Note: the PDK is modified. The flow below ran on IHP SG13G2 with a modified .lib file, in which the cells' delays, pin capacitances and power were randomly rescaled. The results are therefore not those of the original IHP SG13G2. The other PDK files (.lef, .gds, wire RC) are unchanged.

## src/rtl/ps2_voice_scheduler.sv

```systemverilog
// Four-slot polyphonic voice allocator fed by PS/2 scan codes from the receiver FIFO.
// Decodes make/break/extended sequences and steals the oldest voice when all slots are busy.
module ps2_voice_scheduler (
    input  logic        clk,
    input  logic        clrn,
    input  logic        ready,
    input  logic [7:0]  data,
    output logic        nextdata_n,
    output logic [3:0]  voice_on,
    output logic [31:0] voice_key,
    output logic [63:0] voice_inc,
    output logic [2:0]  nvoices,
    output logic        steal
);

    typedef enum logic [1:0] {IDLE, POP, GAP} state_t;

    state_t      state, state_nx;
    logic [7:0]  byte_q;
    logic        brk, ext, brk_nx, ext_nx;
    logic [3:0]  on_nx;
    logic [7:0]  key_q [4];
    logic [7:0]  key_nx [4];
    logic [15:0] inc_q [4];
    logic [15:0] inc_nx [4];
    logic [1:0]  age_q [4];
    logic [1:0]  age_nx [4];
    logic        steal_nx;
    logic [2:0]  cnt_nx;
    logic        hit, free;
    logic [1:0]  hit_idx, free_idx, oldest_idx, tgt;
    logic [2:0]  prev_age;
    logic [15:0] byte_inc;

    function automatic logic [15:0] note_inc(input logic [7:0] k);
        case (k)
            8'h1C:   note_inc = 16'd714;
            8'h1B:   note_inc = 16'd802;
            8'h23:   note_inc = 16'd900;
            8'h2B:   note_inc = 16'd954;
            8'h34:   note_inc = 16'd1070;
            8'h33:   note_inc = 16'd1201;
            8'h3B:   note_inc = 16'd1349;
            8'h42:   note_inc = 16'd1429;
            default: note_inc = 16'd0;
        endcase
    endfunction

    always_comb begin
        state_nx = state;
        brk_nx   = brk;
        ext_nx   = ext;
        on_nx    = voice_on;
        key_nx   = key_q;
        inc_nx   = inc_q;
        age_nx   = age_q;
        steal_nx = 1'b0;
        hit      = 1'b0;
        hit_idx  = 2'd0;
        free     = 1'b0;
        free_idx = 2'd0;
        oldest_idx = 2'd0;
        tgt      = 2'd0;
        prev_age = 3'd4;
        byte_inc = note_inc(byte_q);

        // Descending scan so the lowest-index free slot wins.
        for (int i = 3; i >= 0; i--) begin
            if (voice_on[i] && key_q[i] == byte_q) begin
                hit     = 1'b1;
                hit_idx = 2'(i);
            end
            if (!voice_on[i]) begin
                free     = 1'b1;
                free_idx = 2'(i);
            end
            if (voice_on[i] && age_q[i] == 2'd3) oldest_idx = 2'(i);
        end

        case (state)
            IDLE: if (ready) state_nx = POP;
            POP: begin
                state_nx = GAP;
                if (byte_q == 8'hF0) begin
                    brk_nx = 1'b1;
                end else if (byte_q == 8'hE0) begin
                    ext_nx = 1'b1;
                end else begin
                    brk_nx = 1'b0;
                    ext_nx = 1'b0;
                    if (!ext && byte_inc != 16'd0) begin
                        if (brk) begin
                            if (hit) begin
                                for (int i = 0; i < 4; i++)
                                    if (voice_on[i] && age_q[i] > age_q[hit_idx])
                                        age_nx[i] = age_q[i] - 2'd1;
                                on_nx[hit_idx]  = 1'b0;
                                key_nx[hit_idx] = 8'h00;
                                inc_nx[hit_idx] = 16'd0;
                                age_nx[hit_idx] = 2'd0;
                            end
                        end else if (!hit) begin
                            if (free) begin
                                tgt      = free_idx;
                                prev_age = 3'd4;
                            end else begin
                                tgt      = oldest_idx;
                                prev_age = 3'd3;
                                steal_nx = 1'b1;
                            end
                            for (int i = 0; i < 4; i++)
                                if (voice_on[i] && 2'(i) != tgt && {1'b0, age_q[i]} < prev_age)
                                    age_nx[i] = age_q[i] + 2'd1;
                            on_nx[tgt]  = 1'b1;
                            key_nx[tgt] = byte_q;
                            inc_nx[tgt] = byte_inc;
                            age_nx[tgt] = 2'd0;
                        end
                    end
                end
            end
            GAP:     state_nx = IDLE;
            default: state_nx = IDLE;
        endcase

        cnt_nx = 3'd0;
        for (int i = 0; i < 4; i++) cnt_nx = cnt_nx + {2'b00, on_nx[i]};
    end

    always_ff @(posedge clk or negedge clrn) begin
        if (!clrn) begin
            state      <= IDLE;
            byte_q     <= 8'h00;
            brk        <= 1'b0;
            ext        <= 1'b0;
            nextdata_n <= 1'b1;
            voice_on   <= 4'b0000;
            nvoices    <= 3'd0;
            steal      <= 1'b0;
            for (int i = 0; i < 4; i++) begin
                key_q[i] <= 8'h00;
                inc_q[i] <= 16'd0;
                age_q[i] <= 2'd0;
            end
        end else begin
            state      <= state_nx;
            if (state == IDLE && ready) byte_q <= data;
            brk        <= brk_nx;
            ext        <= ext_nx;
            nextdata_n <= (state_nx != POP);
            voice_on   <= on_nx;
            nvoices    <= cnt_nx;
            steal      <= steal_nx;
            key_q      <= key_nx;
            inc_q      <= inc_nx;
            age_q      <= age_nx;
        end
    end

    always_comb begin
        voice_key = '0;
        voice_inc = '0;
        for (int i = 0; i < 4; i++) begin
            voice_key[8*i +: 8]   = key_q[i];
            voice_inc[16*i +: 16] = inc_q[i];
        end
    end

endmodule

```

## config.mk

```make
export PLATFORM = ihp-sg13g2
export DESIGN_NAME = ps2_voice_scheduler
export DESIGN_NICKNAME = d
export VERILOG_FILES = /design/src/rtl/ps2_voice_scheduler.sv
export SDC_FILE = /design/constraint.sdc
export NUM_CORES = 1
export LEC_CHECK = 0
export ABC_AREA = 1
export BUFFER_PORTS_ARGS = -buffer_cell sg13g2_buf_2
export CORE_ASPECT_RATIO = 0.7
export CORE_MARGIN = 25
export CORE_UTILIZATION = 42
export CTS_CLUSTER_DIAMETER = 30
export CTS_CLUSTER_SIZE = 6
export DETAILED_ROUTE_END_ITERATION = 10
export LIB_FILES = /design/modified/sg13g2_stdcell_typ_1p20V_25C.lib
export PLACE_DENSITY = 0.68
export SYNTH_ARGS = -nofsm -noshare
export SYNTH_HDL_FRONTEND = slang
export SYNTH_SLANG_ARGS = --single-unit
```

## constraint.sdc

```tcl
create_clock -name clk -period 2.8 [get_ports clk]
set_input_delay 0.14 -clock clk [delete_from_list [all_inputs] [get_ports clk]]
set_output_delay 0.14 -clock clk [all_outputs]
set_load 0.03 [all_outputs]
```

## ihp-sg13g2_excerpts/config.mk

```make
# Excerpt of ihp-sg13g2/config.mk
# The design's config.mk overrides what is set with ?=.
export DONT_USE_CELLS += \
sg13g2_lgcp_1 \
sg13g2_sighold \
sg13g2_slgcp_1 \
sg13g2_dfrbp_2
export CORE_MARGIN ?= 17.5
export PLACE_DENSITY ?= 0.65
export MIN_ROUTING_LAYER    ?= Metal2
export MAX_ROUTING_LAYER    ?= Metal5
```

## ihp-sg13g2_excerpts/tech.lef

```lef
# Excerpt of ihp-sg13g2/lef/sg13g2_tech.lef
LAYER Metal2
  TYPE ROUTING ;
  DIRECTION VERTICAL ;
  PITCH 0.48 ;
  WIDTH 0.20 ;
END Metal2
LAYER Metal3
  TYPE ROUTING ;
  DIRECTION HORIZONTAL ;
  PITCH 0.42 ;
  WIDTH 0.20 ;
END Metal3
LAYER Metal4
  TYPE ROUTING ;
  DIRECTION VERTICAL ;
  PITCH 0.48 ;
  WIDTH 0.20 ;
END Metal4
LAYER Metal5
  TYPE ROUTING ;
  DIRECTION HORIZONTAL ;
  PITCH 0.42 ;
  WIDTH 0.20 ;
END Metal5
# Excerpt of ihp-sg13g2/lef/sg13g2_stdcell.lef
SITE CoreSite
  CLASS CORE ;
  SIZE 0.48 BY 3.78 ;
END CoreSite
```

## ihp-sg13g2_excerpts/setRC.tcl

```tcl
# Excerpt of ihp-sg13g2/setRC.tcl
# Resistance in kohm and capacitance in pF, per um of wire. Final timing uses extracted values instead.
set_layer_rc -layer Metal2 -resistance 2.53519E-03 -capacitance 1.69121E-04
set_layer_rc -layer Metal3 -resistance 1.54329E-03 -capacitance 1.82832E-04
set_layer_rc -layer Metal4 -resistance 6.31424E-04 -capacitance 1.66454E-04
set_layer_rc -layer Metal5 -resistance 6.84051E-04 -capacitance 8.57431E-05
set_wire_rc -signal -resistance 2.07259E-03 -capacitance 1.73072E-04
set_wire_rc -clock -resistance 2.48603E-03 -capacitance 1.44812E-04
```

## ihp-sg13g2_excerpts/modified/cells.lib

```liberty
/* modified .lib: these are not the original PDK's values */
/* An excerpt, not the whole library; the values are the modified ones that the flow read. It holds,
   for a selection of cell families, the type with the most total area after synthesis of the first
   run. It also covers part of the worst setup path after synthesis of the first run. Delay tables
   are given for some arcs of that path, cut to the rows and columns near its slews and loads. Of an
   arc's conditions, only those that set its delay on the path are kept. The other tables are
   samples, cut to their first index points. Everything else is left out. */
/* /design/modified/sg13g2_stdcell_typ_1p20V_25C.lib (modified) */
library (sg13g2_stdcell_typ_1p20V_25C) {
  delay_model : table_lookup;
  capacitive_load_unit (1,pf);
  leakage_power_unit : "1pW";
  time_unit : "1ns";
  voltage_unit : "1V";
  input_threshold_pct_fall : 50;
  input_threshold_pct_rise : 50;
  nom_voltage : 1.2;
  output_threshold_pct_fall : 50;
  output_threshold_pct_rise : 50;
  slew_lower_threshold_pct_fall : 20;
  slew_lower_threshold_pct_rise : 20;
  slew_upper_threshold_pct_fall : 80;
  slew_upper_threshold_pct_rise : 80;
  power_lut_template (POWER_7x7ds1) {
    variable_1 : input_transition_time;
    variable_2 : total_output_net_capacitance;
  }
  lu_table_template (TIMING_DELAY_7x7ds1) {
    variable_1 : input_net_transition;
    variable_2 : total_output_net_capacitance;
  }
  power_lut_template (passive_POWER_7x1ds1) {
    variable_1 : input_transition_time;
  }
  cell (sg13g2_a21oi_1) {
    area : 9.072;
    cell_leakage_power : 122.49;
    pin (Y) {
      direction : "output";
      function : "!((A1*A2)+B1)";
    }
    pin (A1) {
      direction : "input";
      capacitance : 0.00226044;
      rise_capacitance : 0.00223944;
      fall_capacitance : 0.00228144;
    }
    pin (A2) {
      direction : "input";
      capacitance : 0.00228712;
      rise_capacitance : 0.00232187;
      fall_capacitance : 0.00225237;
    }
    pin (B1) {
      direction : "input";
      capacitance : 0.00215872;
      rise_capacitance : 0.0022116;
      fall_capacitance : 0.00210584;
    }
  }
  cell (sg13g2_a21oi_2) {
    area : 14.5152;
    pin (Y) {
      direction : "output";
      function : "!((A1*A2)+B1)";
      timing () {
        related_pin : "A2";
        timing_sense : negative_unate;
        timing_type : combinational;
        cell_fall (TIMING_DELAY_7x7ds1) {
          index_1 ("0.0186, 0.0966, 0.174");
          index_2 ("0.001, 0.0468");
          values ( \
            "0.0562006, 0.190336", \
            "0.0948067, 0.241931", \
            "0.119559, 0.28646" \
          );
        }
      }
    }
    pin (A1) {
      direction : "input";
      capacitance : 0.00435978;
      rise_capacitance : 0.00431858;
      fall_capacitance : 0.00440097;
    }
    pin (A2) {
      direction : "input";
      capacitance : 0.00456021;
      rise_capacitance : 0.00462852;
      fall_capacitance : 0.0044919;
    }
    pin (B1) {
      direction : "input";
      capacitance : 0.00423008;
      rise_capacitance : 0.00433624;
      fall_capacitance : 0.00412392;
    }
  }
  cell (sg13g2_and2_1) {
    area : 9.072;
    cell_leakage_power : 151.371;
    pin (X) {
      direction : "output";
      function : "(A*B)";
      timing () {
        related_pin : "A";
        timing_sense : positive_unate;
        timing_type : combinational;
        cell_rise (TIMING_DELAY_7x7ds1) {
          index_1 ("0.0186, 0.0966");
          index_2 ("0.001, 0.0234");
          values ( \
            "0.0769051, 0.156695", \
            "0.114245, 0.195164" \
          );
        }
      }
    }
    pin (A) {
      direction : "input";
      capacitance : 0.00213575;
      rise_capacitance : 0.00213727;
      fall_capacitance : 0.00213422;
    }
    pin (B) {
      direction : "input";
      capacitance : 0.00213034;
      rise_capacitance : 0.00217518;
      fall_capacitance : 0.0020855;
    }
  }
  cell (sg13g2_buf_4) {
    area : 14.5152;
    cell_leakage_power : 479.043;
    pin (X) {
      direction : "output";
      function : "A";
      timing () {
        related_pin : "A";
        timing_sense : positive_unate;
        timing_type : combinational;
        cell_rise (TIMING_DELAY_7x7ds1) {
          index_1 ("0.174, 0.3294, 0.6408");
          index_2 ("0.001, 0.0936, 0.156");
          values ( \
            "0.208841, 0.325361, 0.389488", \
            "0.273444, 0.397851, 0.460355", \
            "0.368085, 0.505117, 0.569149" \
          );
        }
      }
    }
    pin (A) {
      direction : "input";
      capacitance : 0.00381321;
      rise_capacitance : 0.00397498;
      fall_capacitance : 0.00365146;
    }
  }
  cell (sg13g2_dfrbpq_1) {
    area : 48.9888;
    cell_leakage_power : 852.562;
    pin (Q) {
      direction : "output";
      function : "IQ";
      timing () {
        related_pin : "CLK";
        timing_sense : non_unate;
        timing_type : rising_edge;
        cell_rise (TIMING_DELAY_7x7ds1) {
          index_1 ("0.0186, 0.0966");
          index_2 ("0.0234, 0.039");
          values ( \
            "0.343412, 0.410552", \
            "0.402538, 0.469858" \
          );
        }
      }
    }
    pin (CLK) {
      direction : "input";
      capacitance : 0.00227114;
      rise_capacitance : 0.00243487;
      fall_capacitance : 0.00208012;
      internal_power () {
        rise_power (passive_POWER_7x1ds1) {
          index_1 ("0.0186, 0.0966");
          values ( \
            "0.0107154, 0.0103407" \
          );
        }
      }
    }
    pin (D) {
      direction : "input";
      capacitance : 0.00116409;
      rise_capacitance : 0.00115581;
      fall_capacitance : 0.00117237;
    }
    pin (RESET_B) {
      direction : "input";
      capacitance : 0.00417106;
      rise_capacitance : 0.0041792;
      fall_capacitance : 0.00416427;
    }
    ff (IQ,IQN) {
      clear : "RESET_B'";
      clocked_on : "CLK";
      next_state : "D";
    }
  }
  cell (sg13g2_inv_1) {
    area : 5.4432;
    cell_leakage_power : 59.223;
    pin (Y) {
      direction : "output";
      function : "!(A)";
    }
    pin (A) {
      direction : "input";
      capacitance : 0.00306817;
      rise_capacitance : 0.00312354;
      fall_capacitance : 0.00301281;
    }
  }
  cell (sg13g2_inv_2) {
    area : 7.2576;
    pin (Y) {
      direction : "output";
      function : "!(A)";
      timing () {
        related_pin : "A";
        timing_sense : negative_unate;
        timing_type : combinational;
        cell_fall (TIMING_DELAY_7x7ds1) {
          index_1 ("0.0966, 0.174, 0.3294");
          index_2 ("0.001, 0.0468");
          values ( \
            "0.0561177, 0.192288", \
            "0.070458, 0.247952", \
            "0.0884498, 0.331077" \
          );
        }
      }
    }
    pin (A) {
      direction : "input";
      capacitance : 0.00607212;
      rise_capacitance : 0.00618075;
      fall_capacitance : 0.00596348;
    }
  }
  cell (sg13g2_nand2_1) {
    area : 7.2576;
    cell_leakage_power : 91.8075;
    pin (Y) {
      direction : "output";
      function : "!(A*B)";
      internal_power () {
        related_pin : "B";
        rise_power (POWER_7x7ds1) {
          index_1 ("0.0186, 0.0966, 0.174");
          index_2 ("0.001, 0.0234");
          values ( \
            "0.00193733, 0.00208386", \
            "0.00178582, 0.00194866", \
            "0.00190137, 0.00188742" \
          );
        }
      }
    }
    pin (A) {
      direction : "input";
      capacitance : 0.00259734;
      rise_capacitance : 0.00263488;
      fall_capacitance : 0.0025598;
    }
    pin (B) {
      direction : "input";
      capacitance : 0.00268031;
      rise_capacitance : 0.00278643;
      fall_capacitance : 0.00257418;
    }
  }
  cell (sg13g2_nand2_2) {
    area : 10.8864;
    pin (Y) {
      direction : "output";
      function : "!(A*B)";
      timing () {
        related_pin : "B";
        timing_sense : negative_unate;
        timing_type : combinational;
        cell_fall (TIMING_DELAY_7x7ds1) {
          index_1 ("0.0186, 0.0966");
          index_2 ("0.001, 0.0468");
          values ( \
            "0.0449433, 0.178468", \
            "0.0768564, 0.228005" \
          );
        }
      }
    }
    pin (A) {
      direction : "input";
      capacitance : 0.00503246;
      rise_capacitance : 0.0051158;
      fall_capacitance : 0.00494913;
    }
    pin (B) {
      direction : "input";
      capacitance : 0.00514182;
      rise_capacitance : 0.00535708;
      fall_capacitance : 0.00492655;
    }
  }
  cell (sg13g2_nor2_1) {
    area : 7.2576;
    cell_leakage_power : 72.9727;
    pin (Y) {
      direction : "output";
      function : "!(A+B)";
      timing () {
        related_pin : "B";
        timing_sense : negative_unate;
        timing_type : combinational;
        cell_fall (TIMING_DELAY_7x7ds1) {
          index_1 ("0.0186, 0.0966");
          index_2 ("0.001, 0.0234");
          values ( \
            "0.0258877, 0.0870139", \
            "0.0509719, 0.141342" \
          );
        }
      }
      internal_power () {
        related_pin : "B";
        rise_power (POWER_7x7ds1) {
          index_1 ("0.0186, 0.0966, 0.174");
          index_2 ("0.001, 0.0234");
          values ( \
            "0.00171762, 0.00203889", \
            "0.00165348, 0.00184412", \
            "0.00177197, 0.00182711" \
          );
        }
      }
    }
    pin (A) {
      direction : "input";
      capacitance : 0.00325353;
      rise_capacitance : 0.00322303;
      fall_capacitance : 0.00328402;
    }
    pin (B) {
      direction : "input";
      capacitance : 0.00312339;
      rise_capacitance : 0.00320226;
      fall_capacitance : 0.00304451;
    }
  }
  cell (sg13g2_o21ai_1) {
    area : 9.072;
    cell_leakage_power : 163.366;
    pin (Y) {
      direction : "output";
      function : "!((A1+A2)*B1)";
      timing () {
        related_pin : "B1";
        timing_sense : negative_unate;
        timing_type : combinational;
        when : "(!A1 * A2)";
        cell_fall (TIMING_DELAY_7x7ds1) {
          index_1 ("0.0186, 0.0966, 0.174");
          index_2 ("0.001, 0.0234");
          values ( \
            "0.0491573, 0.201928", \
            "0.0826231, 0.265497", \
            "0.100394, 0.319839" \
          );
        }
      }
    }
    pin (A1) {
      direction : "input";
      capacitance : 0.00276467;
      rise_capacitance : 0.00284063;
      fall_capacitance : 0.00268871;
    }
    pin (A2) {
      direction : "input";
      capacitance : 0.00273929;
      rise_capacitance : 0.00289258;
      fall_capacitance : 0.002586;
    }
    pin (B1) {
      direction : "input";
      capacitance : 0.0026319;
      rise_capacitance : 0.00270569;
      fall_capacitance : 0.0025581;
    }
  }
  cell (sg13g2_or2_1) {
    area : 9.072;
    cell_leakage_power : 191.875;
    pin (X) {
      direction : "output";
      function : "(A+B)";
      timing () {
        related_pin : "A";
        timing_sense : positive_unate;
        timing_type : combinational;
        cell_rise (TIMING_DELAY_7x7ds1) {
          index_1 ("0.0186, 0.0966");
          index_2 ("0.001, 0.0234");
          values ( \
            "0.082859, 0.179841", \
            "0.13749, 0.235241" \
          );
        }
      }
    }
    pin (A) {
      direction : "input";
      capacitance : 0.001975;
      rise_capacitance : 0.00196744;
      fall_capacitance : 0.00198255;
    }
    pin (B) {
      direction : "input";
      capacitance : 0.0018377;
      rise_capacitance : 0.00187917;
      fall_capacitance : 0.00179622;
    }
  }
  cell (sg13g2_xor2_1) {
    area : 14.5152;
    cell_leakage_power : 177.424;
    pin (X) {
      direction : "output";
      function : "(A^B)";
      timing () {
        related_pin : "A";
        timing_sense : non_unate;
        timing_type : combinational;
        cell_rise (TIMING_DELAY_7x7ds1) {
          index_1 ("0.0186, 0.0966, 0.174");
          index_2 ("0.001, 0.0234");
          values ( \
            "0.109231, 0.354641", \
            "0.162452, 0.416207", \
            "0.195021, 0.468032" \
          );
        }
      }
    }
    pin (A) {
      direction : "input";
      capacitance : 0.00419405;
      rise_capacitance : 0.00424396;
      fall_capacitance : 0.00414412;
    }
    pin (B) {
      direction : "input";
      capacitance : 0.003749;
      rise_capacitance : 0.00380824;
      fall_capacitance : 0.00368975;
    }
  }
}
```

Results with the modified .lib:
## Word level (Yosys, flattened, before mapping)

Cells that the tools add are included.

- Add/sub/neg operators: 11
- $lt $le $gt $ge: 16
- Equality and inequality tests: 26
- Multiplexer cells: 140
- Bitwise operators: 15
- Reductions and logical operators: 33

Operator list:

| operator | number |
|---|---|
| $mux 64 | 3 |
| $mux 2 | 80 |
| $mux 32 | 3 |
| $pmux 11 s8 | 1 |
| $and 64x64->64 | 1 |
| $bwmux 64 | 1 |
| $demux 16 s2 | 2 |
| $not 64->64 | 1 |
| $eq 8x6->1 const B | 5 |
| $mux 8 | 5 |
| $and 32x32->32 | 1 |
| $bwmux 32 | 1 |
| $demux 8 s2 | 2 |
| $eq 8x8->1 | 4 |
| $mux 16 | 2 |
| $not 32->32 | 1 |
| $mux 4 | 7 |
| $logic_and 1x1->1 | 26 |
| $mux 3 | 7 |
| $mux 1 | 20 |
| $and 8x8->8 | 2 |
| $eq 8x5->1 const B | 2 |
| $eq 8x8->1 const B | 2 |
| $not 8->8 | 2 |
| 33 further kinds | 60 |

- Flip-flop bits (word level): 125
- Input bits: 11
- Output and inout port bits: 105
- Word-level logic and storage cells: 261

## Longest topological paths before layout

Gate-level depths: netlist of the first run.

- Word-level depth: 27
- Mapped depth: 18
- Mapped depth without buffers: 18

## Worst setup path before layout of the first run

Ideal clock, no wire load.

- Kind: flip-flop to flip-flop
- Start: register voice_on[3]
- End: register inc_q, in the netlist voice_inc[49]
- Library setup time: 0.214 ns
- Arrival: 2.321 ns
- Required time: 2.586 ns
- Setup slack: 0.266 ns
- Cell stages (with the launch flop): 18
- Path buffers: 2
- Clock period less this slack: 2.534 ns
- Path through: dfrbpq_1 > buf_4 > inv_1 > nor2_1 > inv_1 > nor2_1 > inv_2 > nor2_1 > a21oi_2 > inv_4 > nand2_2 > inv_4 > nor2_1 > nor3_2 > inv_2 > buf_4 > nand2_1 > o21ai_1

- Longest elaborated chain between the ends: 20
- Elaborated cells between the ends (all ways): 50
- Classes of those cells: 4 x order compare; 2 x eq/ne; 35 x mux; 4 x bitwise; 5 x reduce/logical

Ends and longest elaborated chain:

| what | RTL line | RTL |
|---|---|---|
| start: declaration | 9 | `output logic [3:0] voice_on,` |
| start signal: assignment | 151 | `voice_on <= on_nx;` |
| $logic_and 1x1->1 | 77 | `if (voice_on[i] && age_q[i] == 2'd3) oldest_idx = 2'(i);` |
| $mux 2 (4 in series) | 77 |  |
| $mux 2 | 103 | `if (free) begin` |
| $mux 2 | 102 | `end else if (!hit) begin` |
| $mux 2 | 92 | `if (brk) begin` |
| $mux 2 | 91 | `if (!ext && byte_inc != 16'd0) begin` |
| $mux 2 | 86 | `end else if (byte_q == 8'hE0) begin` |
| $mux 2 | 84 | `if (byte_q == 8'hF0) begin` |
| $mux 2 | 80 | `case (state)` |
| $not 2->3 (implied by the code) | 116 | `inc_nx[tgt] = byte_inc;` |
| $ge 3x3->1 (implied by the code) or $lt 3x1->1 (tied branches) | 116 |  |
| $logic_and 1x1->1 (implied by the code) | 116 |  |
| $mux 16 (implied by the code) | 116 |  |
| $demux 16 s2 | 116 |  |
| $bwmux 64 | 116 |  |
| $mux 64 | 102 |  |
| $mux 64 | 92 |  |
| end signal: assignment | 155 | `inc_q <= inc_nx;` |
| end: declaration | 24 | `logic [15:0] inc_q [4];` |

Parallel ways exist; a longest one is shown, timed or not. The select of a mux whose other input is x is not followed.
A chain may end at the register's enable or synchronous reset.

## Worst setup path in the final report of the first run

- Start: register byte_q[3]
- End: register inc_q, in the netlist voice_inc[2]

- Longest elaborated chain between the ends: 15
- Elaborated cells between the ends (all ways): 46
- Classes of those cells: 2 x order compare; 16 x eq/ne; 15 x mux; 5 x bitwise; 8 x reduce/logical

Ends and longest elaborated chain:

| what | RTL line | RTL |
|---|---|---|
| start: declaration | 19 | `logic [7:0] byte_q;` |
| start signal: assignment | 147 | `if (state == IDLE && ready) byte_q <= data;` |
| $eq 8x8->1 | 69 | `if (voice_on[i] && key_q[i] == byte_q) begin` |
| $logic_and 1x1->1 | 69 |  |
| $mux 2 (4 in series) | 69 |  |
| $not 2->3 (implied by the code) | 99 | `inc_nx[hit_idx] = 16'd0;` |
| $ge 3x3->1 (implied by the code) or $lt 3x1->1 (tied branches) | 99 |  |
| $logic_and 1x1->1 (implied by the code) | 99 |  |
| $mux 16 (implied by the code) | 99 |  |
| $demux 16 s2 | 99 |  |
| $not 64->64 (no line) | -- |  |
| $and 64x64->64 (no line) | -- |  |
| $mux 64 | 93 | `if (hit) begin` |
| $mux 64 | 92 |  |

Parallel ways exist; a longest one is shown, timed or not. The select of a mux whose other input is x is not followed.

## The excerpt's cells in the synthesized netlist of the first run

Cells by type:

| library cell | number | area (sq um) |
|---|---|---|
| dfrbpq_1 | 125 | 6,123.6 |
| nand2_1 | 188 | 1,364.4 |
| nor2_1 | 119 | 863.7 |
| o21ai_1 | 77 | 698.5 |
| inv_1 | 71 | 386.5 |
| a21oi_1 | 35 | 317.5 |
| buf_4 | 11 | 159.7 |
| inv_2 | 10 | 72.6 |
| xor2_1 | 4 | 58.1 |
| and2_1 | 6 | 54.4 |
| a21oi_2 | 3 | 43.5 |
| nand2_2 | 3 | 32.7 |
| or2_1 | 2 | 18.1 |
| types not in the excerpt (19) | 206 | 2,079.1 |
| all cells | 860 | 12,272.4 |

## Slew, load and delay along the worst setup path after synthesis of the first run

Ideal clock, no wire load.

- Kind: flip-flop to flip-flop
- Clock arrival at the launching flip-flop: 0.0000 ns

Arcs:

| library cell | timing arc | edge in and out | slew at the input (ns) | load (pF) | cell delay (ns) | output arrival (ns) |
|---|---|---|---|---|---|---|
| dfrbpq_1 | CLK to Q | rise to rise | 0.0000 | 0.0340 | 0.3748 | 0.3748 |
| buf_4 | A to X | rise to rise | 0.2255 | 0.0250 | 0.2611 | 0.6359 |
| inv_1 | A to Y | rise to fall | 0.0744 | 0.0102 | 0.1037 | 0.7396 |
| nor2_1 | A to Y | fall to rise | 0.0776 | 0.0078 | 0.1192 | 0.8588 |
| inv_1 | A to Y | rise to fall | 0.1085 | 0.0033 | 0.0815 | 0.9403 |
| nor2_1 | A to Y | fall to rise | 0.0548 | 0.0083 | 0.1143 | 1.0546 |
| inv_2 | A to Y | rise to fall | 0.1092 | 0.0115 | 0.0912 | 1.1458 |
| nor2_1 | B to Y | fall to rise | 0.0637 | 0.0046 | 0.0841 | 1.2299 |
| a21oi_2 | A2 to Y | rise to fall | 0.0765 | 0.0180 | 0.1384 | 1.3683 |
| inv_4 | A to Y | fall to rise | 0.1039 | 0.0205 | 0.0859 | 1.4542 |
| nand2_2 | B to Y | rise to fall | 0.0700 | 0.0253 | 0.1429 | 1.5970 |
| inv_4 | A to Y | fall to rise | 0.1422 | 0.0195 | 0.0942 | 1.6912 |
| nor2_1 | B to Y | rise to fall | 0.0778 | 0.0115 | 0.0840 | 1.7752 |
| nor3_2 | A to Y | fall to rise | 0.0960 | 0.0118 | 0.1694 | 1.9446 |
| inv_2 | A to Y | rise to fall | 0.1395 | 0.0113 | 0.0999 | 2.0446 |
| buf_4 | A to X | fall to fall | 0.0710 | 0.0251 | 0.1535 | 2.1981 |
| nand2_1 | A to Y | fall to rise | 0.0521 | 0.0027 | 0.0500 | 2.2481 |
| o21ai_1 | B1 to Y | rise to fall | 0.0697 | 0.0012 | 0.0724 | 2.3205 |

- Arrival: 2.3205 ns
- Required time: 2.5865 ns
- Setup slack: 0.2660 ns

Results with the modified .lib:
==> impl_metrics.json, run 1 <==
{
  "cts_tree": "done",
  "core_um2": 28500,
  "mostFrequentLayoutCell": "nand2_1",
  "hpwl_um": 25400,
  "synth-simple-area-share_pct": 31.5,
  "clk_root_buffer_cell": "buf_8",
  "drv_fanout": 1,
  "h-tree-depth": 5,
  "status": "complete, but fails checks",
  "area_growth_pct": 34.8,
  "path_class": "flop to flop",
  "ios": 116,
  "slew_headroom_pct": 86.3,
  "holdPathStages": 4,
  "ys_types": 32,
  "numCtsBuffers": 49,
  "crit_slowest_cell": "dfrbpq_2",
  "placed_area_um2": 14100,
  "synth_comb_area_leader": "simple AND/OR/NAND/NOR gates",
  "gr-total-overflow": 0,
  "p_sw_share_pct": 25.9,
  "gr-usage-all-layers_pct": 8.86,
  "pre_cts_slack_ns": -0.171,
  "synth-compound-area-share_pct": 9.79,
  "clkTransAtPathRegs_ns": 0.03,
  "hold_path.class": "primary input to flop",
  "failed_checks": "fanout limit, setup timing",
  "r2r_cells": 16,
  "finalSetupTns_ns": -0.0504,
  "first_iter_violations": 347,
  "die_x_um": 254,
  "num_tap_cells": 0,
  "power_leakage_nw": 1090,
  "startpoint_type": "flop",
  "finalCritPeriodShare_pct": 101,
  "nFillCells": 1589,
  "num_vias": 6822,
  "worst_pin_slew_ns": 0.344,
  "crit_path_end_kind": "flop",
  "p_clk_share_pct": 34.9,
  "dieArea_um2": 49100,
  "final_layout_size_suffix_gt1_share_pct": 26.1,
  "ir_worst_vdd_mv": 13.5,
  "cp.required_ns": 3.17,
  "holdWs_ns": 0.387,
  "setup_viol": 6,
  "grt_max_degree": 17,
  "syn-cell-area_um2": 12300,
  "synth_mux_area_share_pct": 0,
  "timing.final.ws_setup_ns": -0.0145,
  "wl_per_cell_um": 28.6,
  "arrival_ns": 3.19,
  "drc": 0,
  "ys_ff_latch": 125,
  "pwr-share-seq_pct": 46.4,
  "syn-num-nets": 871,
  "comb_power_share_pct": 18.8,
  "seq_area_um2": 6140,
  "skew_ns": 0.0125,
  "crit_chain": "buf_1 > nor3_2 > nand2_1 > nor2_1 > nor2_1 > nand2_2 > nor2_2 > nor3_2 > nand2b_2 > nor2_2 > nor2_2 > nor3_2 > inv_4 > buf_16 > nand2_2 > o21ai_1",
  "crit_fanout": 8,
  "routabilityCongestion": 0.550,
  "dieHeight_um": 193,
  "dp.cells": 1078,
  "max_stage_delay_ns": 0.36,
  "fin_crit_ns": 2.81,
  "clk_latency_ns": 0.59,
  "rsz0062_at_grt": "yes",
  "num-nets-final": 1180,
  "ant_nets": 0,
  "layout_common_cells": "nand2_1 (164), buf_2 (138), buf_1 (122)",
  "syn_area_per_cell_um2": 14.3,
  "ys_warn_count": 1,
  "hold_violations": 0,
  "wl_um": 33400,
  "first_pass_iters": 5,
  "synthCells": 860,
  "initial_utilization_pct": 43.1,
  "maxCapViolations": 0,
  "clock-sinks": 125,
  "instances_no_fill": 1170,
  "antenna_found_initial": 0,
  "row_count": 37,
  "multi_input_area_um2": 5310,
  "slew_violations": 0,
  "grt_pass1_vias": 7011,
  "numPortBuffers": 115,
  "synth_xor_area_share_pct": 0.710,
  "num_antenna_cells": 0,
  "seq_area_frac_synth_pct": 49.9,
  "viasPerCell": 5.83,
  "grt_pass1_wl_um": 49900,
  "power_switching_w": 0.00147,
  "clock_path_buffers": 3,
  "fmax_mhz": 355,
  "final_area_um2": 16500,
  "p_per_area_nw_per_um2": 344,
  "p_int_w": 0.00421
}
## path summary, 6_finish.rpt
| path | slack [ns] | start | to |
|---|---|---|---|
| worst max-delay path | -0.01 | byte_q[3] | voice_inc[2] |
| worst min-delay path | 0.39 | data[1] | byte_q[1] |
| worst max register to register | -0.01 | byte_q[3] | voice_inc[2] |
| worst min register to register | 0.41 | voice_inc[14] | voice_inc[14] |
| max in group asynchronous | 1.36 | clrn | voice_key[22] |
| min in group asynchronous | 0.51 | clrn | voice_inc[35] |
## timing repair
| item | 4_1_cts | 5_1_grt |
|---|---|---|
| hold buffers | 11 | 0 |
| hold endpoints to repair | 13 | 0 |
| gates resized for setup | 10 | 96 |
| setup buffers | 1 | 28 |
| setup endpoints to repair | 73 | 102 |
| pin swaps | 1 | 19 |
## cells in the mapped netlist, drive strengths merged
cell type | n | area share [%]
a21o | 6 | 0.62
a21oi | 38 | 2.9
a22oi | 6 | 0.53
and2 | 6 | 0.44
buf | 40 | 3.6
dfrbpq | 125 | 50
inv | 88 | 4.5
nand2 | 191 | 11
nand2b | 10 | 0.78
nand3 | 57 | 4.2
nand3b | 6 | 0.62
nand4 | 13 | 1.2
nor2 | 125 | 7.6
nor2b | 39 | 2.9
nor3 | 22 | 2.0
nor4 | 3 | 0.35
o21ai | 77 | 5.7
or2 | 2 | 0.15
xnor2 | 2 | 0.24
xor2 | 4 | 0.47
## area by class of cell
type                            count  share of cell area [%]
Clock buffer                       52                    9.22
Inverter                           88                    3.59
Multi-Input combinational cell    607                    32.1
Sequential cell                   125                    37.1
Timing Repair Buffer              298                    18.0
## routing by layer
layer | track usage, % | wire length [um] | vias up
Metal1 | - | - | 3474
Metal2 | 19.0 | 15500 | 3124
Metal3 | 16.5 | 16700 | 218
Metal4 | 0.0451 | 1140 | 6
Metal5 | 0.0559 | 61 | -
## cell families after synthesis
group,after synthesis
xor gates and xnor gates,6
DFF,125
buffers and inverters,128
and+or+nand+nor,474
AOI/OAI and AO/OA,127
## flip-flops by register name, summed over array words and instances, names as in the netlist
register / cells
ext: 1
steal: 1
byte_q: 8
state: 2
voice_key: 32
age_q: 8
voice_inc: 64
nvoices: 3
voice_on: 4
brk: 1
nextdata_n: 1
## power groups by stage
stage / sequential [W] / clock (W) / combinational (W)
2_1_floorplan: 0.00264 / 0 / 0.000606
3_3_place_gp: 0.00264 / 0 / 0.000969
3_5_place_dp: 0.00265 / 0 / 0.000968
4_1_cts: 0.00262 / 0.00200 / 0.000986
5_1_grt: 0.00265 / 0.00210 / 0.00118
6_report: 0.00264 / 0.00198 / 0.00107
## critical path, delay by kind of cell (launching register included)
kind                   cells  cell delay, ns
DFF                        1            0.36
and+or+nand+nor           12            1.61
AOI/OAI and AO/OA          1            0.09
buffers and inverters      3            0.54
## metrics by stage
| step | total power, W | utilization (%) |
|---|---|---|
| 5_1_grt | 0.00593 | 58.1 |
| 6_report | 0.00569 | 58.1 |
| 4_1_cts | 0.00561 | 55.7 |
| 3_5_place_dp | 0.00362 | 49.6 |
| 3_3_place_gp | 0.00361 | 49.6 |
| 2_1_floorplan | 0.00325 | - |
Power figures use the tool's default switching activity.
==> inputs of run 2 (changes only) <==
CORE_UTILIZATION = 45   (was 42)
PLACE_DENSITY = 0.72   (was 0.68)
Results with the modified .lib:
==> run 2 against run 1 <==
  * The run still ends with fanout limit, setup timing unresolved
  * Sequential share of layout area grew 0.34 points
  * Non-clock buffer count is 3 higher
  * Critical path depth is 1 higher
  * Count of clock-buffer cells in the layout unchanged
  * Largest cell class unchanged
  * Worst setup slack better by 0.014 ns
  * Sequential cell count unchanged
  * Cell count rose by 0.26%
  * Total power is 0.15% higher
  * Maximum frequency increased by 0.51%
  * Combinational power barely moved
  * Sequential power about the same
  * Hold slack got worse by 0.24 ns
==> impl_metrics.json, run 2 (synthesis results as in run 1) <==
{
  "num_antenna_cells": 0,
  "clkTransAtPathRegs_ns": 0.04,
  "cts_tree": "done",
  "crit_chain": "buf_1 > nor2_1 > nand3_1 > nor2_1 > nor2_1 > nand2_2 > nor2_2 > nor3_2 > nand2b_2 > nor2_2 > nor2_2 > buf_8 > nor3_2 > inv_4 > buf_1 > nand2_1 > o21ai_1",
  "hold_violations": 0,
  "status": "complete, but fails checks",
  "critPathTopFamily": "simple AND/OR/NAND/NOR gates",
  "p_per_area_nw_per_um2": 347,
  "comb_power_share_pct": 19.0,
  "pwr-share-seq_pct": 46.2,
  "num_vias": 6955,
  "worst_pin_slew_ns": 0.306,
  "placed_area_um2": 14000,
  "path_class": "flop to flop",
  "num_tap_cells": 0,
  "numCtsBuffers": 49,
  "wl_per_cell_um": 28.0,
  "largest_reg_flops": 64,
  "power_leakage_nw": 979,
  "die_x_um": 247,
  "grt_pass1_wl_um": 49100,
  "r2r-start": "byte_q[5]",
  "viasPerCell": 5.93,
  "power_switching_w": 0.00149,
  "numPortBuffers": 115,
  "crit_path_end_kind": "flop",
  "cp.required_ns": 3.17,
  "row_count": 36,
  "gr-total-overflow": 0,
  "startpoint_type": "flop",
  "final_layout_size_suffix_gt1_share_pct": 25.3,
  "antenna_found_initial": 0,
  "skew_ns": 0.00757,
  "holdWs_ns": 0.145,
  "timing.final.ws_setup_ns": -0.000128,
  "core_um2": 26800,
  "ir_worst_vdd_mv": 17.2,
  "max_stage_delay_ns": 0.35,
  "clock-sinks": 125,
  "finalCritPeriodShare_pct": 100,
  "gr-usage-all-layers_pct": 9.07,
  "rr_endpoint": "voice_key[14]",
  "crit_cells": 17,
  "ios": 116,
  "layout_common_cells": "nand2_1 (168), buf_2 (138), buf_1 (131)",
  "routabilityCongestion": 0.536,
  "clock_path_buffers": 3,
  "startpoint": "byte_q[5]",
  "crit_slowest_cell": "dfrbpq_2",
  "fin_crit_ns": 2.80,
  "endpoint": "voice_key[14]",
  "holdPathStages": 4,
  "r2r_cells": 17,
  "clk_latency_ns": 0.58,
  "final_area_um2": 16400,
  "dieArea_um2": 46600,
  "dieHeight_um": 188,
  "p_sw_share_pct": 26.1,
  "area_growth_pct": 33.7,
  "slew_headroom_pct": 87.8,
  "drv_fanout": 1,
  "failed_checks": "fanout limit, setup timing",
  "clk_root_buffer_cell": "buf_8",
  "p_int_w": 0.00421,
  "drc": 0,
  "utilization_pct": 61.3,
  "first_iter_violations": 446,
  "arrival_ns": 3.17,
  "grt_max_degree": 17,
  "hold_path.class": "primary input to flop",
  "slew_violations": 0,
  "hpwl_um": 25400,
  "crit_fanout": 5,
  "rsz0062_at_grt": "yes",
  "mostFrequentLayoutCell": "nand2_1",
  "wl_um": 32800,
  "grt_pass1_vias": 7088,
  "cp_num_buf_inv": 4,
  "p_clk_share_pct": 34.8,
  "setup_viol": 1,
  "maxCapViolations": 0,
  "num-nets-final": 1183,
  "first_pass_iters": 5,
  "rrSetupSlack_ns": -0.0001,
  "ant_nets": 0,
  "h-tree-depth": 5,
  "initial_utilization_pct": 45.8,
  "fmax_mhz": 357
}
run 2: changes by cell type in the layout (fill, tap and decap cells not counted), moves of 2 or more:
cell / delta
buf_8: -7
buf_4: +3
nand2_2: -4
nand2_1: +4
nor2b_2: +2
nor3_1: +2
nor3_2: -2
buf_1: +9
nor2b_1: -2
run 2: per-stage QoR:
step | cells | TNS, ns | total power [W] | setup WS, ns
5_1_grt | 1173 | -5.85 | 0.00592 | -0.157
4_1_cts | 1133 | 0 | 0.00559 | 0.00443
2_1_floorplan | 860 | 0 | 0.00325 | 0.266
3_5_place_dp | 1070 | -2.65 | 0.00360 | -0.109
6_report | 1173 | -0.000128 | 0.00569 | -0.000128
3_3_place_gp | 1070 | -0.466 | 0.00359 | -0.0491
run 2: worst min-delay path by stage:
stage                  start       endpoint  slack (ns)
5_1_grt                ready      byte_q[4]        0.14
3_3_place_gp   voice_inc[60]  voice_inc[60]        0.39
2_1_floorplan           clrn       age_q[0]        0.29
3_5_place_dp   voice_inc[47]  voice_inc[47]        0.40
4_1_cts                ready      byte_q[4]        0.10
6_report               ready       state[0]        0.15
run 2: worst register-to-register path: stages, from the launching register on:
cell	delay, ns
dfrbpq_2	0.35
buf_1	0.16
nor2_1	0.12
nand3_1	0.18
nor2_1	0.18
nor2_1	0.12
nand2_2	0.07
nor2_2	0.07
nor3_2	0.14
nand2b_2	0.12
nor2_2	0.14
nor2_2	0.09
buf_8	0.14
nor3_2	0.24
inv_4	0.16
buf_1	0.17
nand2_1	0.06
o21ai_1	0.08
run 2: area by class of cell:
cell class              instances  area, um2
fillers                      1391      10400
flip-flops and latches        125       6140
multi-input cells             607       5300
repair buffers                301       2860
clock buffers                  52       1530
inverters                      88        581
run 2: power by group through the flow:
stage | clock network [W] | logic [W] | registers [W]
after global routing | 0.00209 | 0.00119 | 0.00264
after floorplan | 0 | 0.000606 | 0.00264
final | 0.00198 | 0.00108 | 0.00263
after global placement | 0 | 0.000950 | 0.00264
after detailed placement | 0 | 0.000958 | 0.00264
after CTS | 0.00199 | 0.000979 | 0.00262
run 2: repair_timing:
action	CTS	global route
endpoints found under the setup margin	73	105
pin swaps	1	19
setup buffers	1	40
hold buffers	10	0
resized for setup	17	72
endpoints found under the hold margin	9	0
run 2: metal layers:
layer,wire length [um],share of wire (%),track usage [%],vias up
Metal1,-,-,-,3493
Metal2,15100,46,19.7,3210
Metal3,16200,49,16.7,240
Metal4,1380,4.2,0.0184,12
Metal5,119,0.36,0.111,-
==> inputs of run 3 (changes only) <==
ABC_AREA = 0   (was 1)
Results with the modified .lib:
==> run 3 against run 2 <==
  * The flow still finishes with violations (fanout limit, setup timing)
  * Hold slack improved by 0.25 ns
  * Sequential share of layout area rose by 1.2 points
  * Largest power group unchanged
  * Largest cell class unchanged
  * Synthesized area fell by 6.3%
  * Worst setup slack got worse by 0.21 ns
  * Non-clock buffer count rose by 22
  * Clock skew rose by 0.012 ns
  * First-iteration DRC count fell by 12%
  * Critical endpoint is now age_q[6]
  * Via count fell by 12%
  * Maximum frequency fell by 7.0%
  * Count of clock-buffer cells in the layout did not move
  * Combinational power fell by 46%
  * Highest routed layer unchanged
==> impl_metrics.json, run 3 <==
{
  "slew_headroom_pct": 81.2,
  "pre_cts_slack_ns": -0.309,
  "clkTransAtPathRegs_ns": 0.03,
  "timing.final.ws_setup_ns": -0.211,
  "wl_per_cell_um": 30.7,
  "crit_slowest_cell": "dfrbpq_2",
  "r2r_cells": 13,
  "cp_num_buf_inv": 4,
  "skew_ns": 0.0192,
  "synthCells": 672,
  "grt_pass1_wl_um": 45100,
  "routabilityCongestion": 0.543,
  "dieArea_um2": 44300,
  "maxCapViolations": 0,
  "syn_area_per_cell_um2": 17.1,
  "ir_worst_vdd_mv": 6.53,
  "num_antenna_cells": 0,
  "numCtsBuffers": 49,
  "synth_top_area_share_pct": 53.3,
  "die_x_um": 241,
  "first_iter_violations": 391,
  "synthTopCellsByCount": "dfrbpq_1 (125), o21ai_1 (81), nand2_1 (79)",
  "mostFrequentLayoutCell": "buf_1",
  "multi_input_area_um2": 4710,
  "slew_violations": 0,
  "num_vias": 6131,
  "first_pass_iters": 5,
  "ys_warn_count": 1,
  "grt_pass1_vias": 6212,
  "grt_max_degree": 17,
  "cp.required_ns": 3.18,
  "row_count": 34,
  "core_um2": 24500,
  "hpwl_um": 22900,
  "clock-sinks": 125,
  "p_per_area_nw_per_um2": 319,
  "ant_nets": 0,
  "gr-total-overflow": 0,
  "h-tree-depth": 5,
  "hold_path.class": "flop to flop",
  "seq_area_um2": 6140,
  "critPathTopFamily": "buffers and inverters",
  "ys_types": 33,
  "failed_checks": "fanout limit, setup timing",
  "synth_area_leaders": "dfrbpq_1 (53%), o21ai_1 (6.4%), nand2_1 (5.0%)",
  "clock_path_buffers": 3,
  "rsz0062_at_grt": "yes",
  "finalSetupTns_ns": -6.44,
  "synth_ff_type": "dfrbpq_1",
  "ys_ff_latch": 125,
  "synth_top_cell_by_area": "dfrbpq_1",
  "crit_chain": "buf_1 > xnor2_1 > nand4_1 > nor3_2 > buf_2 > buf_8 > a21oi_2 > o21ai_1 > buf_2 > nor2_1 > o21ai_1 > a21o_1 > nand3_1",
  "numPortBuffers": 115,
  "area_growth_pct": 38.3,
  "hold_violations": 0,
  "status": "complete, but fails checks",
  "arrival_ns": 3.39,
  "seq_area_frac_synth_pct": 53.3,
  "holdPathStages": 1,
  "worst_pin_slew_ns": 0.471,
  "clk_root_buffer_cell": "buf_8",
  "path_class": "flop to flop",
  "wl_um": 30500,
  "crit_cells": 13,
  "max_stage_delay_ns": 0.40,
  "finalCritPeriodShare_pct": 108,
  "viasPerCell": 6.18,
  "largest_reg_flops": 64,
  "crit_fanout": 7,
  "power_leakage_nw": 872,
  "num-nets-final": 1002,
  "syn-cell-area_um2": 11500,
  "antenna_found_initial": 0,
  "gr-usage-all-layers_pct": 8.91,
  "nFillCells": 1161,
  "drc": 0,
  "syn-num-nets": 683,
  "fin_crit_ns": 3.01,
  "layout_common_cells": "buf_1 (142), buf_2 (140), dfrbpq_1 (117)",
  "crit_path_end_kind": "flop",
  "final_layout_size_suffix_gt1_share_pct": 30.3,
  "clk_latency_ns": 0.59,
  "num_tap_cells": 0,
  "dieHeight_um": 184,
  "setup_viol": 82,
  "startpoint_type": "flop",
  "fmax_mhz": 332,
  "ios": 116,
  "synth_most_common_cell": "dfrbpq_1",
  "drv_fanout": 1,
  "initial_utilization_pct": 46.9,
  "cts_tree": "done"
}
-- run 3: cell types whose count changed in the layout (fill, tap and decap cells not counted), sizes merged, moves of 29 or more --
| cell | previous run | this run |
|---|---|---|
| nor2 | 125 | 28 |
| nand2 | 191 | 80 |
| and2 | 6 | 35 |
| nand3 | 57 | 16 |
| inv | 88 | 45 |
-- run 3: path summary, 6_finish.rpt --
| path | startpoint | end | slack [ns] |
|---|---|---|---|
| setup / recovery | byte_q[6] | age_q[6] | -0.21 |
| hold / removal | voice_inc[13] | voice_inc[13] | 0.40 |
| setup reg to reg | byte_q[6] | age_q[6] | -0.21 |
| hold reg to reg | voice_inc[13] | voice_inc[13] | 0.40 |
| max in group asynchronous | clrn | voice_inc[8] | 1.20 |
| min in group asynchronous | clrn | voice_inc[19] | 0.50 |
-- run 3: area by class of cell --
cell class              count  share of cell area [%]
clock buffers              52                    9.60
repair buffers            323                    20.6
multi-input cells         447                    29.6
flip-flops and latches    125                    38.6
inverters                  45                    1.60
-- run 3: logic make-up (layout without fill, tap and decap cells) --
group	after synthesis	in the layout	share of synthesized area, %
AO/OA/AOI/OAI	153	153	13.0
XOR/XNOR	35	35	4.42
buffers and inverters	100	420	8.26
flip-flops	125	125	53.3
multiplexers	8	8	1.26
AND/OR/NAND/NOR	251	251	19.8
-- run 3: stage by stage --
stage	utilization, %	instance area (um2)	hold slack, ns	cells	power (W)
after floorplan	-	11500	0.289	672	0.00282
after global placement	53.9	13200	0.389	898	0.00299
after detailed placement	53.9	13200	0.391	898	0.00301
after CTS	62.3	15300	0.378	977	0.00504
after global routing	64.9	15900	0.370	992	0.00524
final	64.9	15900	0.400	992	0.00508
-- run 3: timing repair --
item,4_1_cts,5_1_grt
endpoints found under the hold margin,11,0
endpoints found under the setup margin,107,108
resized for setup,34,95
pin swaps,13,47
setup buffers,16,19
hold buffers,11,0
-- run 3: per-layer routing --
metal / wire, um / part of all wire [%] / up-vias / global-route usage [%]
Metal5: 3 / 0.0098 / - / 0
Metal4: 1630 / 5.4 / 2 / 0.455
Metal2: 14500 / 48 / 2842 / 20.6
Metal3: 14300 / 47 / 270 / 15.2
Metal1: - / - / 3017 / -
-- run 3: power by group --
group          total, W  switching, W  internal [W]
registers       0.00252     0.0000705       0.00245
logic          0.000585      0.000349      0.000236
clock network   0.00197      0.000651       0.00132
